**src/rtl/quickq_req_arbiter.sv**
```systemverilog
// Round-robin request front end for the QuickQ priority queue: grants one requester
// at a time, sequences the command into the queue FSM and returns a tagged response.
module quickq_req_arbiter #(
    parameter int NREQ    = 4,
    parameter int DW      = 32,
    parameter int DEPTH   = 16,
    parameter int TIMEOUT = 255
) (
    input  logic                       clk,
    input  logic                       rst_n,
    input  logic [NREQ-1:0]            req_valid,
    input  logic [NREQ-1:0]            req_op,
    input  logic [NREQ*DW-1:0]         req_data,
    output logic [NREQ-1:0]            req_ready,
    output logic                       rsp_valid,
    output logic [$clog2(NREQ)-1:0]    rsp_id,
    output logic [DW-1:0]              rsp_data,
    output logic                       rsp_err,
    output logic                       q_enq,
    output logic                       q_deq,
    output logic [DW-1:0]              q_din,
    input  logic                       q_done,
    input  logic [DW-1:0]              q_dout,
    output logic [$clog2(DEPTH+1)-1:0] count,
    output logic                       full,
    output logic                       empty
);
    localparam int IDW = $clog2(NREQ);
    localparam int CW  = $clog2(DEPTH+1);
    localparam int TW  = $clog2(TIMEOUT+1);

    typedef enum logic [1:0] {S_IDLE, S_ISSUE, S_WAIT, S_RESP} state_t;

    state_t          r_state, w_state_next;
    logic [IDW-1:0]  r_ptr, w_ptr_next;
    logic [IDW-1:0]  r_id, w_id_next;
    logic            r_op, w_op_next;
    logic [TW-1:0]   r_tmo, w_tmo_next;
    logic            r_rsp_valid, w_rsp_valid_next;
    logic [IDW-1:0]  r_rsp_id, w_rsp_id_next;
    logic [DW-1:0]   r_rsp_data, w_rsp_data_next;
    logic            r_rsp_err, w_rsp_err_next;
    logic            r_q_enq, w_q_enq_next;
    logic            r_q_deq, w_q_deq_next;
    logic [DW-1:0]   r_q_din, w_q_din_next;
    logic [CW-1:0]   r_count, w_count_next;
    logic            r_full, r_empty;

    logic            w_any;
    logic [IDW-1:0]  w_win;
    logic            w_grant;
    logic            w_win_op;
    logic [DW-1:0]   w_win_data;
    logic [DW-1:0]   w_slice [NREQ];

    // Search ptr+NREQ down to ptr+1 so the nearest valid requester is assigned last and wins.
    always_comb begin
        int idx;
        idx   = 0;
        w_any = 1'b0;
        w_win = '0;
        for (int k = NREQ; k >= 1; k--) begin
            idx = (int'(r_ptr) + k) % NREQ;
            if (req_valid[IDW'(idx)]) begin
                w_any = 1'b1;
                w_win = IDW'(idx);
            end
        end
    end

    assign w_grant    = (r_state == S_IDLE) && w_any;
    assign w_win_op   = req_op[w_win];
    assign w_win_data = w_slice[w_win];

    genvar gi;
    generate
        for (gi = 0; gi < NREQ; gi++) begin : g_req
            assign w_slice[gi]   = req_data[gi*DW +: DW];
            // Gated by rst_n so the grant is also silent while reset is held.
            assign req_ready[gi] = rst_n && w_grant && (w_win == IDW'(gi));
        end
    endgenerate

    always_comb begin
        w_state_next     = r_state;
        w_ptr_next       = r_ptr;
        w_id_next        = r_id;
        w_op_next        = r_op;
        w_tmo_next       = r_tmo;
        w_rsp_valid_next = 1'b0;
        w_rsp_id_next    = r_rsp_id;
        w_rsp_data_next  = r_rsp_data;
        w_rsp_err_next   = r_rsp_err;
        w_q_enq_next     = 1'b0;
        w_q_deq_next     = 1'b0;
        w_q_din_next     = r_q_din;
        w_count_next     = r_count;
        case (r_state)
            S_IDLE: begin
                if (w_any) begin
                    w_id_next = w_win;
                    w_op_next = w_win_op;
                    if ((!w_win_op && r_full) || (w_win_op && r_empty)) begin
                        w_state_next     = S_RESP;
                        w_rsp_valid_next = 1'b1;
                        w_rsp_id_next    = w_win;
                        w_rsp_data_next  = '0;
                        w_rsp_err_next   = 1'b1;
                    end else begin
                        w_state_next = S_ISSUE;
                        w_q_enq_next = !w_win_op;
                        w_q_deq_next = w_win_op;
                        w_q_din_next = w_win_data;
                    end
                end
            end
            S_ISSUE: begin
                w_tmo_next   = '0;
                w_state_next = S_WAIT;
            end
            S_WAIT: begin
                if (q_done) begin
                    w_state_next     = S_RESP;
                    w_rsp_valid_next = 1'b1;
                    w_rsp_id_next    = r_id;
                    w_rsp_data_next  = r_op ? q_dout : '0;
                    w_rsp_err_next   = 1'b0;
                    if (!r_op && (r_count != CW'(DEPTH)))
                        w_count_next = r_count + CW'(1);
                    else if (r_op && (r_count != '0))
                        w_count_next = r_count - CW'(1);
                end else if (r_tmo == TW'(TIMEOUT-1)) begin
                    w_state_next     = S_RESP;
                    w_rsp_valid_next = 1'b1;
                    w_rsp_id_next    = r_id;
                    w_rsp_data_next  = '0;
                    w_rsp_err_next   = 1'b1;
                end else begin
                    w_tmo_next = r_tmo + TW'(1);
                end
            end
            S_RESP: begin
                w_ptr_next   = r_id;
                w_state_next = S_IDLE;
            end
            default: w_state_next = S_IDLE;
        endcase
    end

    always_ff @(posedge clk or negedge rst_n) begin
        if (!rst_n) begin
            r_state     <= S_IDLE;
            r_ptr       <= IDW'(NREQ-1);
            r_id        <= '0;
            r_op        <= 1'b0;
            r_tmo       <= '0;
            r_rsp_valid <= 1'b0;
            r_rsp_id    <= '0;
            r_rsp_data  <= '0;
            r_rsp_err   <= 1'b0;
            r_q_enq     <= 1'b0;
            r_q_deq     <= 1'b0;
            r_q_din     <= '0;
            r_count     <= '0;
            r_full      <= 1'b0;
            r_empty     <= 1'b1;
        end else begin
            r_state     <= w_state_next;
            r_ptr       <= w_ptr_next;
            r_id        <= w_id_next;
            r_op        <= w_op_next;
            r_tmo       <= w_tmo_next;
            r_rsp_valid <= w_rsp_valid_next;
            r_rsp_id    <= w_rsp_id_next;
            r_rsp_data  <= w_rsp_data_next;
            r_rsp_err   <= w_rsp_err_next;
            r_q_enq     <= w_q_enq_next;
            r_q_deq     <= w_q_deq_next;
            r_q_din     <= w_q_din_next;
            r_count     <= w_count_next;
            r_full      <= (w_count_next == CW'(DEPTH));
            r_empty     <= (w_count_next == '0);
        end
    end

    assign rsp_valid = r_rsp_valid;
    assign rsp_id    = r_rsp_id;
    assign rsp_data  = r_rsp_data;
    assign rsp_err   = r_rsp_err;
    assign q_enq     = r_q_enq;
    assign q_deq     = r_q_deq;
    assign q_din     = r_q_din;
    assign count     = r_count;
    assign full      = r_full;
    assign empty     = r_empty;
endmodule

```
**config.mk**
```make
export PLATFORM = asap7
export DESIGN_NAME = quickq_req_arbiter
export DESIGN_NICKNAME = d
export VERILOG_FILES = /design/src/rtl/quickq_req_arbiter.sv
export SDC_FILE = /design/constraint.sdc
export NUM_CORES = 1
export LEC_CHECK = 0
export ABC_CLOCK_PERIOD_IN_PS = 510
export CORE_UTILIZATION = 58
export CORNER = WC
export DETAILED_ROUTE_END_ITERATION = 7
export DONT_BUFFER_PORTS = 1
export GPL_TIMING_DRIVEN = 0
export PLACE_DENSITY = 0.79
export SYNTH_ARGS = -nofsm -noshare
export SYNTH_HDL_FRONTEND = slang
export SYNTH_SLANG_ARGS = --single-unit
```
**constraint.sdc**
```tcl
# times in ps, capacitances in fF
create_clock -name clk -period 510 [get_ports clk]
set_input_delay 25.5 -clock clk [delete_from_list [all_inputs] [get_ports clk]]
set_output_delay 25.5 -clock clk [all_outputs]
set_load 3 [all_outputs]
```
**asap7_excerpts/config.mk**
```make
# Excerpt of asap7/config.mk
# The design's config.mk overrides what is set with ?=.
export DONT_USE_CELLS          = *x1p*_ASAP7* *xp*_ASAP7*
export DONT_USE_CELLS          += SDF* ICG*
export IO_PLACER_H             ?= M4
export IO_PLACER_V             ?= M5
export MIN_ROUTING_LAYER       ?= M2
export MIN_CLK_ROUTING_LAYER   ?= M4
export MAX_ROUTING_LAYER       ?= M7
```
**asap7_excerpts/tech.lef**
```lef
# Excerpt of asap7/lef/asap7_tech_1x_201209.lef
LAYER M2
  TYPE ROUTING ;
  DIRECTION HORIZONTAL ;
  WIDTH 0.018 ;
  PITCH 0.045 0.036 ;
END M2
LAYER M3
  TYPE ROUTING ;
  DIRECTION VERTICAL ;
  PITCH 0.036 ;
  WIDTH 0.018 ;
END M3
LAYER M4
  TYPE ROUTING ;
  DIRECTION HORIZONTAL ;
  PITCH 0.048 ;
  WIDTH 0.024 ;
END M4
LAYER M5
  TYPE ROUTING ;
  DIRECTION VERTICAL ;
  PITCH 0.048 ;
  WIDTH 0.024 ;
END M5
LAYER M6
  TYPE ROUTING ;
  DIRECTION HORIZONTAL ;
  PITCH 0.064 ;
  WIDTH 0.032 ;
END M6
LAYER M7
  TYPE ROUTING ;
  DIRECTION VERTICAL ;
  PITCH 0.064 ;
  WIDTH 0.032 ;
  TYPE ROUTING ;
  DIRECTION VERTICAL ;
END M7
# Excerpt of asap7/lef/asap7sc7p5t_28_R_1x_220121a.lef
SITE asap7sc7p5t
  CLASS CORE ;
  SIZE 0.054 BY 0.270 ;
END asap7sc7p5t
```
**asap7_excerpts/setRC.tcl**
```tcl
# Excerpt of asap7/setRC.tcl
# kohm/um and fF/um, for estimates until the routed wires are extracted.
set_layer_rc -layer M2 -resistance 4.62311E-02 -capacitance 1.84542E-01
set_layer_rc -layer M3 -resistance 3.63251E-02 -capacitance 1.53955E-01
set_layer_rc -layer M4 -resistance 2.03083E-02 -capacitance 1.89434E-01
set_layer_rc -layer M5 -resistance 1.93005E-02 -capacitance 1.71593E-01
set_layer_rc -layer M6 -resistance 1.18619E-02 -capacitance 1.76146E-01
set_layer_rc -layer M7 -resistance 1.25311E-02 -capacitance 1.47030E-01
set_wire_rc -signal -resistance 3.23151E-02 -capacitance 1.73323E-01
set_wire_rc -clock -resistance 5.13971E-02 -capacitance 1.44549E-01
```
**asap7_excerpts/cells.lib**
```liberty
/* Parts of the Liberty data used for synthesis and timing (excerpt, values as in the source). It
   holds, for a selection of cell families, the type with the most total area after synthesis of the
   first run. Some cells of the worst setup path after layout of the first run are included. Some of
   that path's arcs have their delay table, with only the index points near the path's slews and
   loads. Where several tables fit an arc's edges, the slowest sets its delay; tables that set no
   delay on this path are left out. All files have the units and conditions of the first. Other
   cells, attributes and tables are omitted. */
/* asap7/lib/NLDM/asap7sc7p5t_AO_RVT_SS_nldm_211120.lib.gz */
library (asap7sc7p5t_AO_RVT_SS_nldm_211120) {
  delay_model : table_lookup;
  capacitive_load_unit (1,ff);
  leakage_power_unit : "1pW";
  time_unit : "1ps";
  voltage_unit : "1V";
  nom_temperature : 100;
  nom_voltage : 0.63;
  operating_conditions (PVT_0P63V_100C) {
    process : 1;
    temperature : 100;
    voltage : 0.63;
  }
  lu_table_template (delay_template_7x7_x1) {
    variable_1 : input_net_transition;
    variable_2 : total_output_net_capacitance;
  }
  cell (AO21x1_ASAP7_75t_R) {
    area : 0.08748;
    leakage_power () {
      value : 1595.57;
    }
    pin (Y) {
      direction : output;
      function : "(A1 * A2) + (B)";
      max_capacitance : 46.08;
    }
    pin (A1) {
      direction : input;
      capacitance : 0.514506;
      rise_capacitance : 0.514506;
      fall_capacitance : 0.50706;
    }
    pin (A2) {
      direction : input;
      capacitance : 0.528252;
      rise_capacitance : 0.528014;
      fall_capacitance : 0.528252;
    }
    pin (B) {
      direction : input;
      capacitance : 0.529141;
      rise_capacitance : 0.525341;
      fall_capacitance : 0.529141;
    }
  }
  cell (AO21x2_ASAP7_75t_R) {
    area : 0.10206;
    pin (Y) {
      direction : output;
      function : "(A1 * A2) + (B)";
      max_capacitance : 92.16;
      timing () {
        related_pin : "B";
        timing_sense : positive_unate;
        timing_type : combinational;
        when : "(!A1 * A2)";
        cell_fall (delay_template_7x7_x1) {
          index_1 ("10, 20");
          index_2 ("1.44, 2.88, 5.76");
          values ( \
            "39.7375, 45.0613, 53.7826", \
            "42.0918, 47.4237, 56.1538" \
          );
        }
      }
    }
    pin (A1) {
      direction : input;
      capacitance : 0.514953;
      rise_capacitance : 0.514953;
      fall_capacitance : 0.508024;
    }
    pin (A2) {
      direction : input;
      capacitance : 0.529686;
      rise_capacitance : 0.529686;
      fall_capacitance : 0.529582;
    }
    pin (B) {
      direction : input;
      capacitance : 0.530288;
      rise_capacitance : 0.526534;
      fall_capacitance : 0.530288;
    }
  }
}
/* asap7/lib/NLDM/asap7sc7p5t_INVBUF_RVT_SS_nldm_220122.lib.gz */
library (asap7sc7p5t_INVBUF_RVT_SS_nldm_211120) {
  lu_table_template (delay_template_7x7_x1) {
    variable_1 : input_net_transition;
    variable_2 : total_output_net_capacitance;
  }
  cell (BUFx2_ASAP7_75t_R) {
    area : 0.0729;
    leakage_power () {
      value : 1885.9;
    }
    pin (Y) {
      direction : output;
      function : "A";
      max_capacitance : 92.16;
    }
    pin (A) {
      direction : input;
      capacitance : 0.5065;
      rise_capacitance : 0.5065;
      fall_capacitance : 0.506375;
    }
  }
  cell (BUFx3_ASAP7_75t_R) {
    area : 0.08748;
    pin (Y) {
      direction : output;
      function : "A";
      max_capacitance : 92.16;
      timing () {
        related_pin : "A";
        timing_sense : positive_unate;
        timing_type : combinational;
        cell_fall (delay_template_7x7_x1) {
          index_1 ("10, 20, 40");
          index_2 ("1.44, 2.88");
          values ( \
            "26.432, 29.8185", \
            "30.0864, 33.4763", \
            "37.0392, 40.4033" \
          );
        }
      }
    }
    pin (A) {
      direction : input;
      capacitance : 0.587707;
      rise_capacitance : 0.587656;
      fall_capacitance : 0.587707;
    }
  }
  cell (INVx1_ASAP7_75t_R) {
    area : 0.04374;
    leakage_power () {
      value : 707.158;
    }
    pin (Y) {
      direction : output;
      function : "!A";
      max_capacitance : 46.08;
    }
    pin (A) {
      direction : input;
      capacitance : 0.578766;
      rise_capacitance : 0.578766;
      fall_capacitance : 0.578112;
    }
  }
}
/* asap7/lib/NLDM/asap7sc7p5t_OA_RVT_SS_nldm_211120.lib.gz */
library (asap7sc7p5t_OA_RVT_SS_nldm_211120) {
  cell (OA31x2_ASAP7_75t_R) {
    area : 0.2187;
    leakage_power () {
      value : 2575.97;
    }
    pin (Y) {
      direction : output;
      function : "(A1 * B1) + (A2 * B1) + (A3 * B1)";
      max_capacitance : 92.16;
    }
    pin (A1) {
      direction : input;
      capacitance : 0.82115;
      rise_capacitance : 0.811199;
      fall_capacitance : 0.82115;
    }
    pin (A2) {
      direction : input;
      capacitance : 0.825409;
      rise_capacitance : 0.817764;
      fall_capacitance : 0.825409;
    }
    pin (A3) {
      direction : input;
      capacitance : 1.00409;
      rise_capacitance : 1.00409;
      fall_capacitance : 1.00095;
    }
    pin (B1) {
      direction : input;
      capacitance : 0.466158;
      rise_capacitance : 0.466158;
      fall_capacitance : 0.460457;
    }
  }
}
/* asap7/lib/NLDM/asap7sc7p5t_SEQ_RVT_SS_nldm_220123.lib */
library (asap7sc7p5t_SEQ_RVT_SS_nldm_220123) {
  cell (DFFASRHQNx1_ASAP7_75t_R) {
    area : 0.37908;
    leakage_power () {
      value : 4004.39;
    }
    pin (QN) {
      direction : output;
      function : "IQN";
      max_capacitance : 46.08;
    }
    pin (CLK) {
      direction : input;
      capacitance : 0.433982;
      rise_capacitance : 0.433982;
      fall_capacitance : 0.433396;
    }
    pin (D) {
      direction : input;
      capacitance : 0.527811;
      rise_capacitance : 0.527811;
      fall_capacitance : 0.521693;
    }
    pin (RESETN) {
      direction : input;
      capacitance : 0.704025;
      rise_capacitance : 0.704025;
      fall_capacitance : 0.701066;
    }
    pin (SETN) {
      direction : input;
      capacitance : 1.02641;
      rise_capacitance : 1.02641;
      fall_capacitance : 1.0259;
    }
    ff (IQN,IQNN) {
      clear : "!SETN";
      clocked_on : "CLK";
      next_state : "!D";
      preset : "!RESETN";
    }
  }
}
/* asap7/lib/NLDM/asap7sc7p5t_SIMPLE_RVT_SS_nldm_211120.lib.gz */
library (asap7sc7p5t_SIMPLE_RVT_SS_nldm_211120) {
  lu_table_template (delay_template_7x7_x1) {
    variable_1 : input_net_transition;
    variable_2 : total_output_net_capacitance;
  }
  cell (AND2x2_ASAP7_75t_R) {
    area : 0.08748;
    pin (Y) {
      direction : output;
      function : "(A * B)";
      max_capacitance : 92.16;
      timing () {
        related_pin : "A";
        timing_sense : positive_unate;
        timing_type : combinational;
        cell_fall (delay_template_7x7_x1) {
          index_1 ("40, 80");
          index_2 ("1.44, 2.88");
          values ( \
            "42.3114, 47.0452", \
            "54.4402, 59.4088" \
          );
        }
      }
    }
    pin (A) {
      direction : input;
      capacitance : 0.447496;
      rise_capacitance : 0.447496;
      fall_capacitance : 0.437154;
    }
    pin (B) {
      direction : input;
      capacitance : 0.490388;
      rise_capacitance : 0.489888;
      fall_capacitance : 0.490388;
    }
  }
  cell (NOR3x1_ASAP7_75t_R) {
    area : 0.16038;
    pin (Y) {
      direction : output;
      function : "(!A * !B * !C)";
      max_capacitance : 46.08;
      timing () {
        related_pin : "C";
        timing_sense : negative_unate;
        timing_type : combinational;
        cell_rise (delay_template_7x7_x1) {
          index_1 ("10, 20, 40");
          index_2 ("0.72, 1.44");
          values ( \
            "19.291, 23.9833", \
            "21.8803, 26.598", \
            "25.4765, 30.6285" \
          );
        }
      }
    }
    pin (A) {
      direction : input;
      capacitance : 1.23665;
      rise_capacitance : 1.23665;
      fall_capacitance : 1.23195;
    }
    pin (B) {
      direction : input;
      capacitance : 1.19875;
      rise_capacitance : 1.16281;
      fall_capacitance : 1.19875;
    }
    pin (C) {
      direction : input;
      capacitance : 1.15363;
      rise_capacitance : 1.11065;
      fall_capacitance : 1.15363;
    }
  }
  cell (OR4x1_ASAP7_75t_R) {
    area : 0.10206;
    pin (Y) {
      direction : output;
      function : "(A) + (B) + (C) + (D)";
      max_capacitance : 46.08;
      timing () {
        related_pin : "D";
        timing_sense : positive_unate;
        timing_type : combinational;
        cell_rise (delay_template_7x7_x1) {
          index_1 ("20, 40");
          index_2 ("1.44, 2.88, 5.76");
          values ( \
            "31.5864, 41.1741, 59.8793", \
            "38.0242, 47.602, 66.2856" \
          );
        }
      }
    }
    pin (A) {
      direction : input;
      capacitance : 0.553988;
      rise_capacitance : 0.553988;
      fall_capacitance : 0.55117;
    }
    pin (B) {
      direction : input;
      capacitance : 0.50988;
      rise_capacitance : 0.503481;
      fall_capacitance : 0.50988;
    }
    pin (C) {
      direction : input;
      capacitance : 0.505853;
      rise_capacitance : 0.497947;
      fall_capacitance : 0.505853;
    }
    pin (D) {
      direction : input;
      capacitance : 0.524946;
      rise_capacitance : 0.515291;
      fall_capacitance : 0.524946;
    }
  }
}
```
Word-level counts from Yosys, hierarchy flattened
Index checks and enable logic that the tools add are counted.
Widths: inputs -> output; s select.
Storage, ports and cells
  word-level logic and storage cells: 132
  output and inout port bits: 81
  bits in registers: 92
  bits of input ports: 171
Operators by class
  add/subtract/negate cells: 7
  order comparisons: 6
  bitwise gates (word level): 2
  equal/unequal tests: 14
  multiplexer cells: 64
  reduce and logical (&&, ||, !) cells: 24
Operators with widths (number)
  $mux 32: 7
  $bmux 32 s2: 1
  $pmux 32 s2: 1
  $mux 1: 27
  $mux 2: 12
  $mux 5: 4
  $lt 2x4->1 const B: 4
  $mux 8: 2
  $pmux 8 s2: 1
  $bmux 1 s2: 5
  $logic_and 1x1->1: 10
  $add 8x1->8 const B: 1
  $eq 2x2->1 const B: 4
  $eq 8x8->1 const B: 1
  $pmux 2 s4: 1
  $ne 2x2->1 const B: 3
  $reduce_and 3->1: 2
  $add 5x1->5 const B: 1
  $eq 5x5->1 const B: 1
  $logic_not 5->1: 1
  $ne 5x5->1 const B: 1
  $reduce_bool 5->1: 1
  $sub 5x1->5 const B: 1
  $add 2x1->2 const B: 2
  other kinds (16): 23

Logic depth before layout (Yosys ltp)
Gate-level depths: netlist of the first run.
  depth in word-level cells: 16
  mapped depth: 10
  depth with buffers taken out: 8

Worst setup path after synthesis of the first run
No wires, ideal clock.
  path type: reg2reg
  start point: reg r_ptr[0]
  end point: reg r_q_din[10], in the netlist q_din[10]
  cell stages (with the launch flop): 10
  setup time: 36.2 ps
  data required time: 473.8 ps
  period minus slack after synthesis: 555.8 ps
  arrival: 519.6 ps
  path buffers: 2
  slack: -45.8 ps
  cell sequence: DFFASRHQNx1 INVx1 OA211x2 AOI211x1 OR3x1 AND3x1 BUFx2 NOR3x1 BUFx6f AOI21x1
Between the ends
  longest elaborated chain between the ends: 15
  elaborated cells on any way between the ends: 36
  classes of those cells: 4 x add/sub; 25 x mux; 2 x bitwise; 5 x reduce/logical
Ends and longest elaborated chain
  start: declaration: RTL line 35  | logic [IDW-1:0] r_ptr, w_ptr_next;
  start signal: assignment: RTL line 153  | r_ptr <= IDW'(NREQ-1);
  start signal: assignment: RTL line 169  | r_ptr <= w_ptr_next;
  $add 2x1->2: RTL line 63  | idx = (int'(r_ptr) + k) % NREQ;
  $bmux 1 s2: RTL line 64  | if (req_valid[IDW'(idx)]) begin
  $mux 1 (not written as such) (2 in series): RTL line 64
  $mux 2 (4 in series): RTL line 64
  $bmux 1 s2: RTL line 72  | assign w_win_op = req_op[w_win];
  $mux 1 (not written as such): RTL line 72
  $logic_not 1->1: RTL line 103  | if ((!w_win_op && r_full) || (w_win_op && r_empty)) begin
  $logic_and 1x1->1: RTL line 103
  $logic_or 1x1->1: RTL line 103
  $not 1->1 (no source line)
  $reduce_and 3->1 (no source line)
  end signal: assignment: RTL line 179  | r_q_din <= w_q_din_next;
  end: declaration: RTL line 45  | logic [DW-1:0] r_q_din, w_q_din_next;
Several ways; a longest one is shown, not always the timed one. The select of a mux whose other input is x is not followed.
A chain may end at the register's enable or synchronous reset.

Final worst setup path of the first run
  start point: reg r_ptr[1]
  end point: reg r_rsp_data[16], in the netlist rsp_data[16]
Between the ends
  longest elaborated chain between the ends: 15
  elaborated cells on any way between the ends: 33
  classes of those cells: 4 x add/sub; 2 x eq/ne; 22 x mux; 5 x reduce/logical
Ends and longest elaborated chain
  $add 2x1->2: RTL line 63
  $bmux 1 s2: RTL line 64
  $mux 1 (not written as such) (2 in series): RTL line 64
  $mux 2 (4 in series): RTL line 64
  $bmux 1 s2: RTL line 72
  $mux 1 (not written as such): RTL line 72
  $logic_not 1->1: RTL line 103
  $logic_and 1x1->1: RTL line 103
  $logic_or 1x1->1: RTL line 103
  $ne 2x1->1 (no source line)
  $reduce_and 4->1 (no source line) (*)
  end signal: assignment: RTL line 175  | r_rsp_data <= w_rsp_data_next;
  end: declaration: RTL line 41  | logic [DW-1:0] r_rsp_data, w_rsp_data_next;
Every way passes the cells marked *; elsewhere a longest branch is shown, timed or not. The select of a mux whose other input is x is not followed.

Use of the excerpt's cells after synthesis of the first run
Cells by type
  DFFASRHQNx1: number 92, total area 34.875 um^2
  OA31x2: number 32, total area 6.998 um^2
  INVx1: number 128, total area 5.599 um^2
  BUFx2: number 74, total area 5.395 um^2
  AO21x1: number 48, total area 4.199 um^2
  AND2x2: number 14, total area 1.225 um^2
  NOR3x1: number 4, total area 0.642 um^2
  BUFx3: number 4, total area 0.350 um^2
  OR4x1: number 3, total area 0.306 um^2
  types not in the excerpt (25): number 298, total area 32.368 um^2
  all cells: number 697, total area 91.956 um^2

Slew, load and delay along the final worst setup path of the first run
With extracted wires. A load is pins plus wire; the timer also models wire resistance, so a delay can differ from the table's value at that load.
Start of the path
  path type: reg2reg
  clock arrival at the launching flip-flop: 99.1 ps
Arcs
  DFFASRHQNx1: arc CLK -> QN, edge in and out rise -> fall, input wire delay 0.0 ps, input transition 47.8 ps, fanout 4, load capacitance 2.72 fF, cell delay 116.9 ps
  AND2x2: arc A -> Y, edge in and out fall -> fall, input wire delay 0.3 ps, input transition 58.9 ps, fanout 1, load capacitance 0.86 fF, cell delay 46.1 ps
  AO21x2: arc B -> Y, edge in and out fall -> fall, input wire delay 0.1 ps, input transition 13.9 ps, fanout 5, load capacitance 3.80 fF, cell delay 48.6 ps
  AO222x2: arc C1 -> Y, edge in and out fall -> fall, input wire delay 0.3 ps, input transition 30.3 ps, fanout 3, load capacitance 2.25 fF, cell delay 70.6 ps
  BUFx3: arc A -> Y, edge in and out fall -> fall, input wire delay 0.3 ps, input transition 29.9 ps, fanout 1, load capacitance 1.34 fF, cell delay 33.3 ps
  NOR3x1: arc C -> Y, edge in and out fall -> rise, input wire delay 0.1 ps, input transition 12.4 ps, fanout 1, load capacitance 0.57 fF, cell delay 18.9 ps
  OR4x1: arc D -> Y, edge in and out rise -> rise, input wire delay 0.0 ps, input transition 35.9 ps, fanout 2, load capacitance 1.93 fF, cell delay 39.8 ps
  AND3x4: arc A -> Y, edge in and out rise -> rise, input wire delay 0.3 ps, input transition 34.2 ps, fanout 6, load capacitance 7.15 fF, cell delay 53.9 ps
  BUFx6f: arc A -> Y, edge in and out rise -> rise, input wire delay 1.1 ps, input transition 39.0 ps, fanout 10, load capacitance 5.97 fF, cell delay 35.8 ps
  AO32x1: arc B2 -> Y, edge in and out rise -> rise, input wire delay 1.7 ps, input transition 22.2 ps, fanout 1, load capacitance 1.09 fF, cell delay 40.1 ps
  BUFx3: arc A -> Y, edge in and out rise -> rise, input wire delay 0.1 ps, input transition 27.6 ps, fanout 1, load capacitance 0.87 fF, cell delay 28.2 ps
At the end point
  arrival: 635.7 ps
  data required time: 585.1 ps
  slack: -50.6 ps

==> reports/qor.txt, run 1 <==
Worst-margin pin slew: 291 ps
Pwr dens: 8940 nW/um^2
Global route total overflow: 0
Worst hold path depth: 5
Reg2Reg Launch Point: r_ptr[1]
Number of buffers added by the clock tree synthesis step: 9
TritonCTS clock tree: done
Via-per-instance ratio: 7.38
Part of the Yosys area used for sequential elements: 37.9%
Most frequent cell on the critical path: BUFx3_ASAP7_75t_R
Async SR Flop Fraction: 100%
Growth of design area from synthesis to finish: 41.1%
Clock tree skew after final layout: 9.87 ps
Largest family of logic cells by synthesized area: compound AO/OA/AOI/OAI gates
Average wire per standard cell: 2.53 um
Cell area after synthesis: 92.0 um^2
Critical Path Slowest Stage Cell: DFFASRHQNx1_ASAP7_75t_R
Area fraction in and, or, nand and nor cells after synthesis: 14.4%
Worst reg2reg setup slack: -51 ps
Std-Cell Rows: 46
Die Outline Area: 213 um^2
Number of maximum-capacitance constraint violations: 0
FF-to-FF path depth: 10
Worst Setup Start Kind: register
Commonest cells after routing, fill and taps aside: BUFx2_ASAP7_75t_R, INVx1_ASAP7_75t_R, DFFASRHQNx1_ASAP7_75t_R, TIEHIx1_ASAP7_75t_R, AO21x1_ASAP7_75t_R
Total power: 0.00116 W
Remaining routing DRC violations: 0
CP Data Arrival Time: 636 ps
Kind of cell adding the most delay to the critical path: compound AO/OA/AOI/OAI gates
I/O pin total: 252
Setup repair after global routing missed its margin: true
Num Clock Sinks: 92
Final Setup Violations: 69
Adder and majority cell fraction of the synthesized area: 0%
First-pass GRT wire length: 4010 um
Height of the chip: 14.6 um
Overall die width: 14.6 um
Share of the synthesized area in the top cell type: 37.9%
Violated checks: setup timing
Number of slew-limit violations in the final report: 0
Antenna violation net count after detailed routing: 0
Max clock buf depth: 2
Worst relative slew slack: 9.00%
Hold crit path type: input pin to register
Leading post-synthesis cells by cell area: DFFASRHQNx1_ASAP7_75t_R, OA31x2_ASAP7_75t_R, INVx1_ASAP7_75t_R, BUFx2_ASAP7_75t_R, OAI21x1_ASAP7_75t_R
Pin count of the biggest net entering global routing: 90
First-pass DRT Iterations: 4
Minimum clock period after layout: 561 ps
Most common cell after layout, fill and taps aside: BUFx2_ASAP7_75t_R
Data required time of the worst path: 585 ps
Compound-gate portion of the synthesized area: 33.6%
Number of distinct library cell variants in the gate-level netlist after synthesis: 34
Endpoints failing hold: 0
Final weighted congestion in routability-driven placement: 0.598
Estimated wirelength of the detail-placed design: 1760 um
Largest fanout on the critical path: 10
Worst path buffer plus inverter count: 3
Static power due to leakage: 1350 nW
Flops & latches, synth: 92
Endpoint of the worst hold path: r_id[1]
Type of the setup path with the least slack: register to register
Number of standard cells after synthesis: 697
Final standard cell area without fillers: 130 um^2
Number of gates on the worst path with buffers counted: 10
List of cells traversed by the critical path: AND2x2 > AO21x2 > AO222x2 > BUFx3 > NOR3x1 > OR4x1 > AND3x4 > BUFx6f > AO32x1 > BUFx3
Area post-placement: 99.6 um^2
Share of the core filled with cells in the final layout: 83.4%
Setup slack of the critical path after layout: -50.6 ps
Largest stage delay on the critical path: 117 ps
Effective utilization at floorplan: 59.1%
Master cell of the clock root buffer: BUFx4_ASAP7_75t_R
Peak clock frequency supported by timing: 1780 MHz
All-Layer GR Usage: 14.9%
Via count of the first global-routing pass: 7871
Worst setup slack before clock tree synthesis: -105 ps
Share of post-route cells with drive strength above 1: 51.3%
Biggest area consumer among synthesized cells: DFFASRHQNx1_ASAP7_75t_R
Hold wc startpoint: req_valid[3]
Status: finished, violations left
Share of the clock period used by the worst path after layout: 110%
Number of nets in the layout: 1315
Clk Latency, worst-skew pair: 102 ps
Yosys warning total: 1
Number of buffers added on ports: 0
Core region area: 156 um^2
Synthesized area per cell: 0.132 um^2
Reg2Reg Capture Point: rsp_data[16]
Final antenna diode count: 0
First-iteration detailed-routing DRC count: 277
CTS clk-pin slew, worst paths: 50 ps
Area share of xor/xnor cells in the synthesized design: 1.05%
Total wirelength of the detailed-routed design: 3140 um
Overall via count from detail_route: 9160
Most frequently used flop master after synthesis: DFFASRHQNx1_ASAP7_75t_R
Count of H-tree levels built during CTS: 3
Kind of capture point of the worst setup path: register
Worst VDD drop: 3.03 mV
==> worst register-to-register path, stage delays in order (launching register included) <==
cell	delay (ps)
DFFASRHQNx1_ASAP7_75t_R	117
AND2x2_ASAP7_75t_R	46
AO21x2_ASAP7_75t_R	49
AO222x2_ASAP7_75t_R	71
BUFx3_ASAP7_75t_R	34
NOR3x1_ASAP7_75t_R	19
OR4x1_ASAP7_75t_R	40
AND3x4_ASAP7_75t_R	54
BUFx6f_ASAP7_75t_R	37
AO32x1_ASAP7_75t_R	42
BUFx3_ASAP7_75t_R	28
==> power by group <==
group | internal [W] | switching [W] | leakage [nW]
clock network | 0.0000347 | 0.0000710 | 30.8
logic | 0.000342 | 0.000407 | 1110
registers | 0.000263 | 0.0000426 | 211
==> what timing repair did <==
item / 4_1_cts / 5_1_grt
endpoints found under the hold margin: 161 / 41
setup endpoints to repair: 73 / 74
setup buffers: 19 / 8
cloned: 6 / 1
hold buffers: 185 / 130
pin swaps: 17 / 13
==> synthesized netlist by cell type (10+ instances only) <==
library cell / instances
AND3x1_ASAP7_75t_R: 14
AOI21x1_ASAP7_75t_R: 34
OR3x1_ASAP7_75t_R: 16
INVx1_ASAP7_75t_R: 128
OA21x2_ASAP7_75t_R: 10
OA31x2_ASAP7_75t_R: 32
OA211x2_ASAP7_75t_R: 35
AO32x1_ASAP7_75t_R: 32
DFFASRHQNx1_ASAP7_75t_R: 92
NAND2x1_ASAP7_75t_R: 45
AO21x1_ASAP7_75t_R: 48
BUFx2_ASAP7_75t_R: 74
OR2x2_ASAP7_75t_R: 34
OAI21x1_ASAP7_75t_R: 37
AND2x2_ASAP7_75t_R: 14
==> how the worst max path moves through the flow <==
stage          startpoint  slack, ps      endpoint
2_1_floorplan    r_ptr[0]        -30     q_din[10]
3_3_place_gp     r_ptr[0]        -97      q_din[8]
3_5_place_dp     r_ptr[0]       -105     q_din[31]
4_1_cts          r_ptr[1]        -49  rsp_data[25]
5_1_grt          r_ptr[1]        -62  rsp_data[21]
6_report         r_ptr[1]        -51  rsp_data[16]
==> layout make-up <==
class                   instances  area, um^2
plain buffers                  77        7.98
clock buffers                   9       0.919
clock inverters                 7        1.65
fillers                       530        25.8
inverters                     130        5.74
multi-input cells             393        45.5
flip-flops and latches         92        34.9
well taps                      92        2.68
tie cells                      92        4.02
repair buffers                349        26.4
==> logic make-up after synthesis <==
family                    after synthesis
other                                   1
xor gates and xnor gates                6
and+or+nand+nor                       145
DFF                                    92
AOI/OAI and AO/OA                     242
buffers and inverters                 211
==> flip-flops by register name, summed over array words and instances (netlist names), 2 cells and up <==
register,flops
r_ptr,2
rsp_data,32
r_state,2
r_tmo,8
r_id,2
rsp_id,2
count,5
q_din,32
==> per-stage QoR <==
step,TNS [ps],instances,hold slack (ps)
3_3_place_gp,-5504,880,-0.0999
3_5_place_dp,-5854,880,0.219
6_report,-2607,1241,3.48
2_1_floorplan,-1508,788,-17.3
5_1_grt,-3509,1241,1.20
4_1_cts,-2569,1102,-27.9
==> routing by layer <==
metal  part of all wire, %  wire length, um  vias up  GRT usage, %
M5                     6.9              215        4          6.29
M4                      16              495      204          6.09
M2                      27              833     4743          29.2
M7                       0                0        -             0
M3                      51             1590     1068          31.3
M1                       -                -     3141             -
M6                       0                0        0             0
Note: power is estimated with default switching activity, not from simulation.
==> run 2: changes to the inputs <==
--- a/config.mk
+++ b/config.mk
@@ -6,10 +6,10 @@
 export NUM_CORES = 1
 export LEC_CHECK = 0
 export ABC_CLOCK_PERIOD_IN_PS = 510
-export CORE_UTILIZATION = 58
+export BUFFER_PORTS_ARGS = -buffer_cell BUFx2_ASAP7_75t_R
+export CORE_UTILIZATION = 47
 export CORNER = WC
 export DETAILED_ROUTE_END_ITERATION = 7
-export DONT_BUFFER_PORTS = 1
 export GPL_TIMING_DRIVEN = 0
 export PLACE_DENSITY = 0.79
 export SYNTH_ARGS = -nofsm -noshare
==> run 2 against run 1 <==
The flow still finishes with violations (setup timing); design area about the same; power grew 1.3%; via count is 9.9% lower; count of clock-buffer cells in the layout up 2.
==> reports/qor.txt, run 2 (synthesized netlist as in run 1, its figures left out) <==
Clock power frac: 8.5%
Number of buffers added by the clock tree synthesis step: 9
Pwr dens: 9050 nW/um^2
Remaining routing DRC violations: 0
Internal Pwr Total: 0.000681 W
Endpoint of the worst hold path: q_din[3]
Worst setup slack before clock tree synthesis: -110 ps
Std-Cell Rows: 51
Non-Filler Instances: 1259
Critical Path Slowest Stage Cell: DFFASRHQNx1_ASAP7_75t_R
Crit. Startpoint: r_ptr[1]
Commonest cells after routing, fill and taps aside: BUFx2_ASAP7_75t_R, INVx1_ASAP7_75t_R, DFFASRHQNx1_ASAP7_75t_R, TIEHIx1_ASAP7_75t_R, AO21x1_ASAP7_75t_R
Final Setup Violations: 71
CP Data Arrival Time: 652 ps
Worst-margin pin slew: 152 ps
Hold wc startpoint: req_data[3]
Overall die width: 16.0 um
Status: finished, violations left
Estimated wirelength of the detail-placed design: 1840 um
Kind of cell adding the most delay to the critical path: compound AO/OA/AOI/OAI gates
Max clock buf depth: 2
Endpoints failing hold: 0
Area post-placement: 119 um^2
First-pass GRT wire length: 3880 um
First-iteration detailed-routing DRC count: 176
Average wire per standard cell: 1.97 um
Largest stage delay on the critical path: 117 ps
Data required time of the worst path: 603 ps
Worst hold path depth: 5
Number of maximum-capacitance constraint violations: 0
Total power: 0.00118 W
Largest fanout on the critical path: 10
FF-to-FF path depth: 9
Hold slack final: 1.97 ps
Type of the setup path with the least slack: register to register
Total of fill cells in the finished design: 985
Static power due to leakage: 1400 nW
Die Outline Area: 256 um^2
CTS clk-pin slew, worst paths: 43 ps
List of cells traversed by the critical path: AND2x2 > AO21x2 > AO222x2 > OA21x2 > OR4x1 > AND3x4 > BUFx6f > AO32x1 > BUFx3
Violated checks: setup timing
Overall via count from detail_route: 8249
Num Clock Sinks: 92
Setup slack of the critical path after layout: -49.4 ps
Count of H-tree levels built during CTS: 3
Number of nets in the layout: 1324
Clk Latency, worst-skew pair: 97 ps
Worst Setup Start Kind: register
Reg2Reg Launch Point: r_ptr[1]
Minimum clock period after layout: 559 ps
Via count of the first global-routing pass: 7703
Worst path buffer plus inverter count: 2
Master cell of the clock root buffer: BUFx4_ASAP7_75t_R
Effective utilization at floorplan: 47.9%
Worst reg2reg setup slack: -49 ps
Most common cell after layout, fill and taps aside: BUFx2_ASAP7_75t_R
All-Layer GR Usage: 11.6%
Number of cells in the design after placement: 1143
First-pass DRT Iterations: 4
Flop pwr share: 25.6%
Kind of capture point of the worst setup path: register
Pin count of the biggest net entering global routing: 42
I/O pin total: 252
Number of slew-limit violations in the final report: 0
Global route total overflow: 0
Peak clock frequency supported by timing: 1790 MHz
Final standard cell area without fillers: 130 um^2
Height of the chip: 16.0 um
Worst relative slew slack: 52.6%
TritonCTS clock tree: done
Fraction of power spent switching nets: 41.9%
Growth of design area from synthesis to finish: 41.2%
Via-per-instance ratio: 6.55
Antenna violation net count after detailed routing: 0
NetSw: 0.000493 W
Share of post-route cells with drive strength above 1: 51.3%
Clock tree skew after final layout: 6.80 ps
Core region area: 192 um^2
Reg2Reg Capture Point: rsp_data[14]
Final antenna diode count: 0
Hold crit path type: input pin to register
Final weighted congestion in routability-driven placement: 0.570
Share of the clock period used by the worst path after layout: 110%
Combinational share of power: 65.9%
Setup repair after global routing missed its margin: true
Number of buffers added on ports: 251
Worst VDD drop: 2.56 mV
Total wirelength of the detailed-routed design: 2480 um
[run 2: worst max path at each step]
stage / to / slack (ps) / cells after the start
after floorplan: q_din[10] / -30 / 8
after global placement: q_din[23] / -112 / 8
after detailed placement: q_din[9] / -110 / 8
after CTS: rsp_data[30] / -44 / 9
after global routing: q_din[30] / -58 / 9
final: rsp_data[14] / -49 / 9
[run 2: per-stage QoR]
step | utilization (%) | setup TNS (ps)
final | 67.7 | -2708
after detailed placement | 61.9 | -6622
after global routing | 67.7 | -3691
after global placement | 61.6 | -6660
after CTS | 67.5 | -2502
after floorplan | - | -1508
[run 2: worst register-to-register path: cells and delay by family, from the launching register on]
| kind | cells | stage delay, ps |
|---|---|---|
| compound gates | 4 | 205 |
| buf+inv | 2 | 63 |
| flops | 1 | 117 |
| simple gates | 3 | 170 |
[run 2: layout make-up]
type | instances | area [um^2] | area share (%)
multi-input cells | 393 | 45.5 | 35.1
repair buffers | 358 | 27.3 | 21.1
clock buffers | 11 | 1.30 | 0.999
flip-flops and latches | 92 | 34.9 | 26.9
clock inverters | 4 | 0.394 | 0.303
well taps | 102 | 2.97 | 2.29
inverters | 130 | 5.74 | 4.42
tie cells | 92 | 4.02 | 3.10
plain buffers | 77 | 7.70 | 5.93
[run 2: layer usage]
metal / track usage [%] / up-vias / wire length [um]
M7: 0 / - / 0
M6: 0 / 0 / 0
M5: 4.02 / 0 / 134
M4: 4.54 / 125 / 373
M3: 22.2 / 646 / 1140
M2: 26.3 / 4320 / 828
M1: - / 3158 / -
[run 2: repair_timing]
item	in CTS	in global routing
gates cloned	4	0
endpoints found under the setup margin	73	72
endpoints found under the hold margin	113	6
setup buffers	24	2
hold buffers	69	6
pin swaps	11	6
resized for setup	53	1
[run 2: power by group through the flow]
stage | sequential [W] | combinational (W) | clock [W]
6_report | 0.000301 | 0.000774 | 0.0000998
5_1_grt | 0.000305 | 0.000810 | 0.000105
4_1_cts | 0.000301 | 0.000774 | 0.0000999
3_5_place_dp | 0.000307 | 0.000725 | 0
3_3_place_gp | 0.000306 | 0.000720 | 0
2_1_floorplan | 0.000300 | 0.000570 | 0
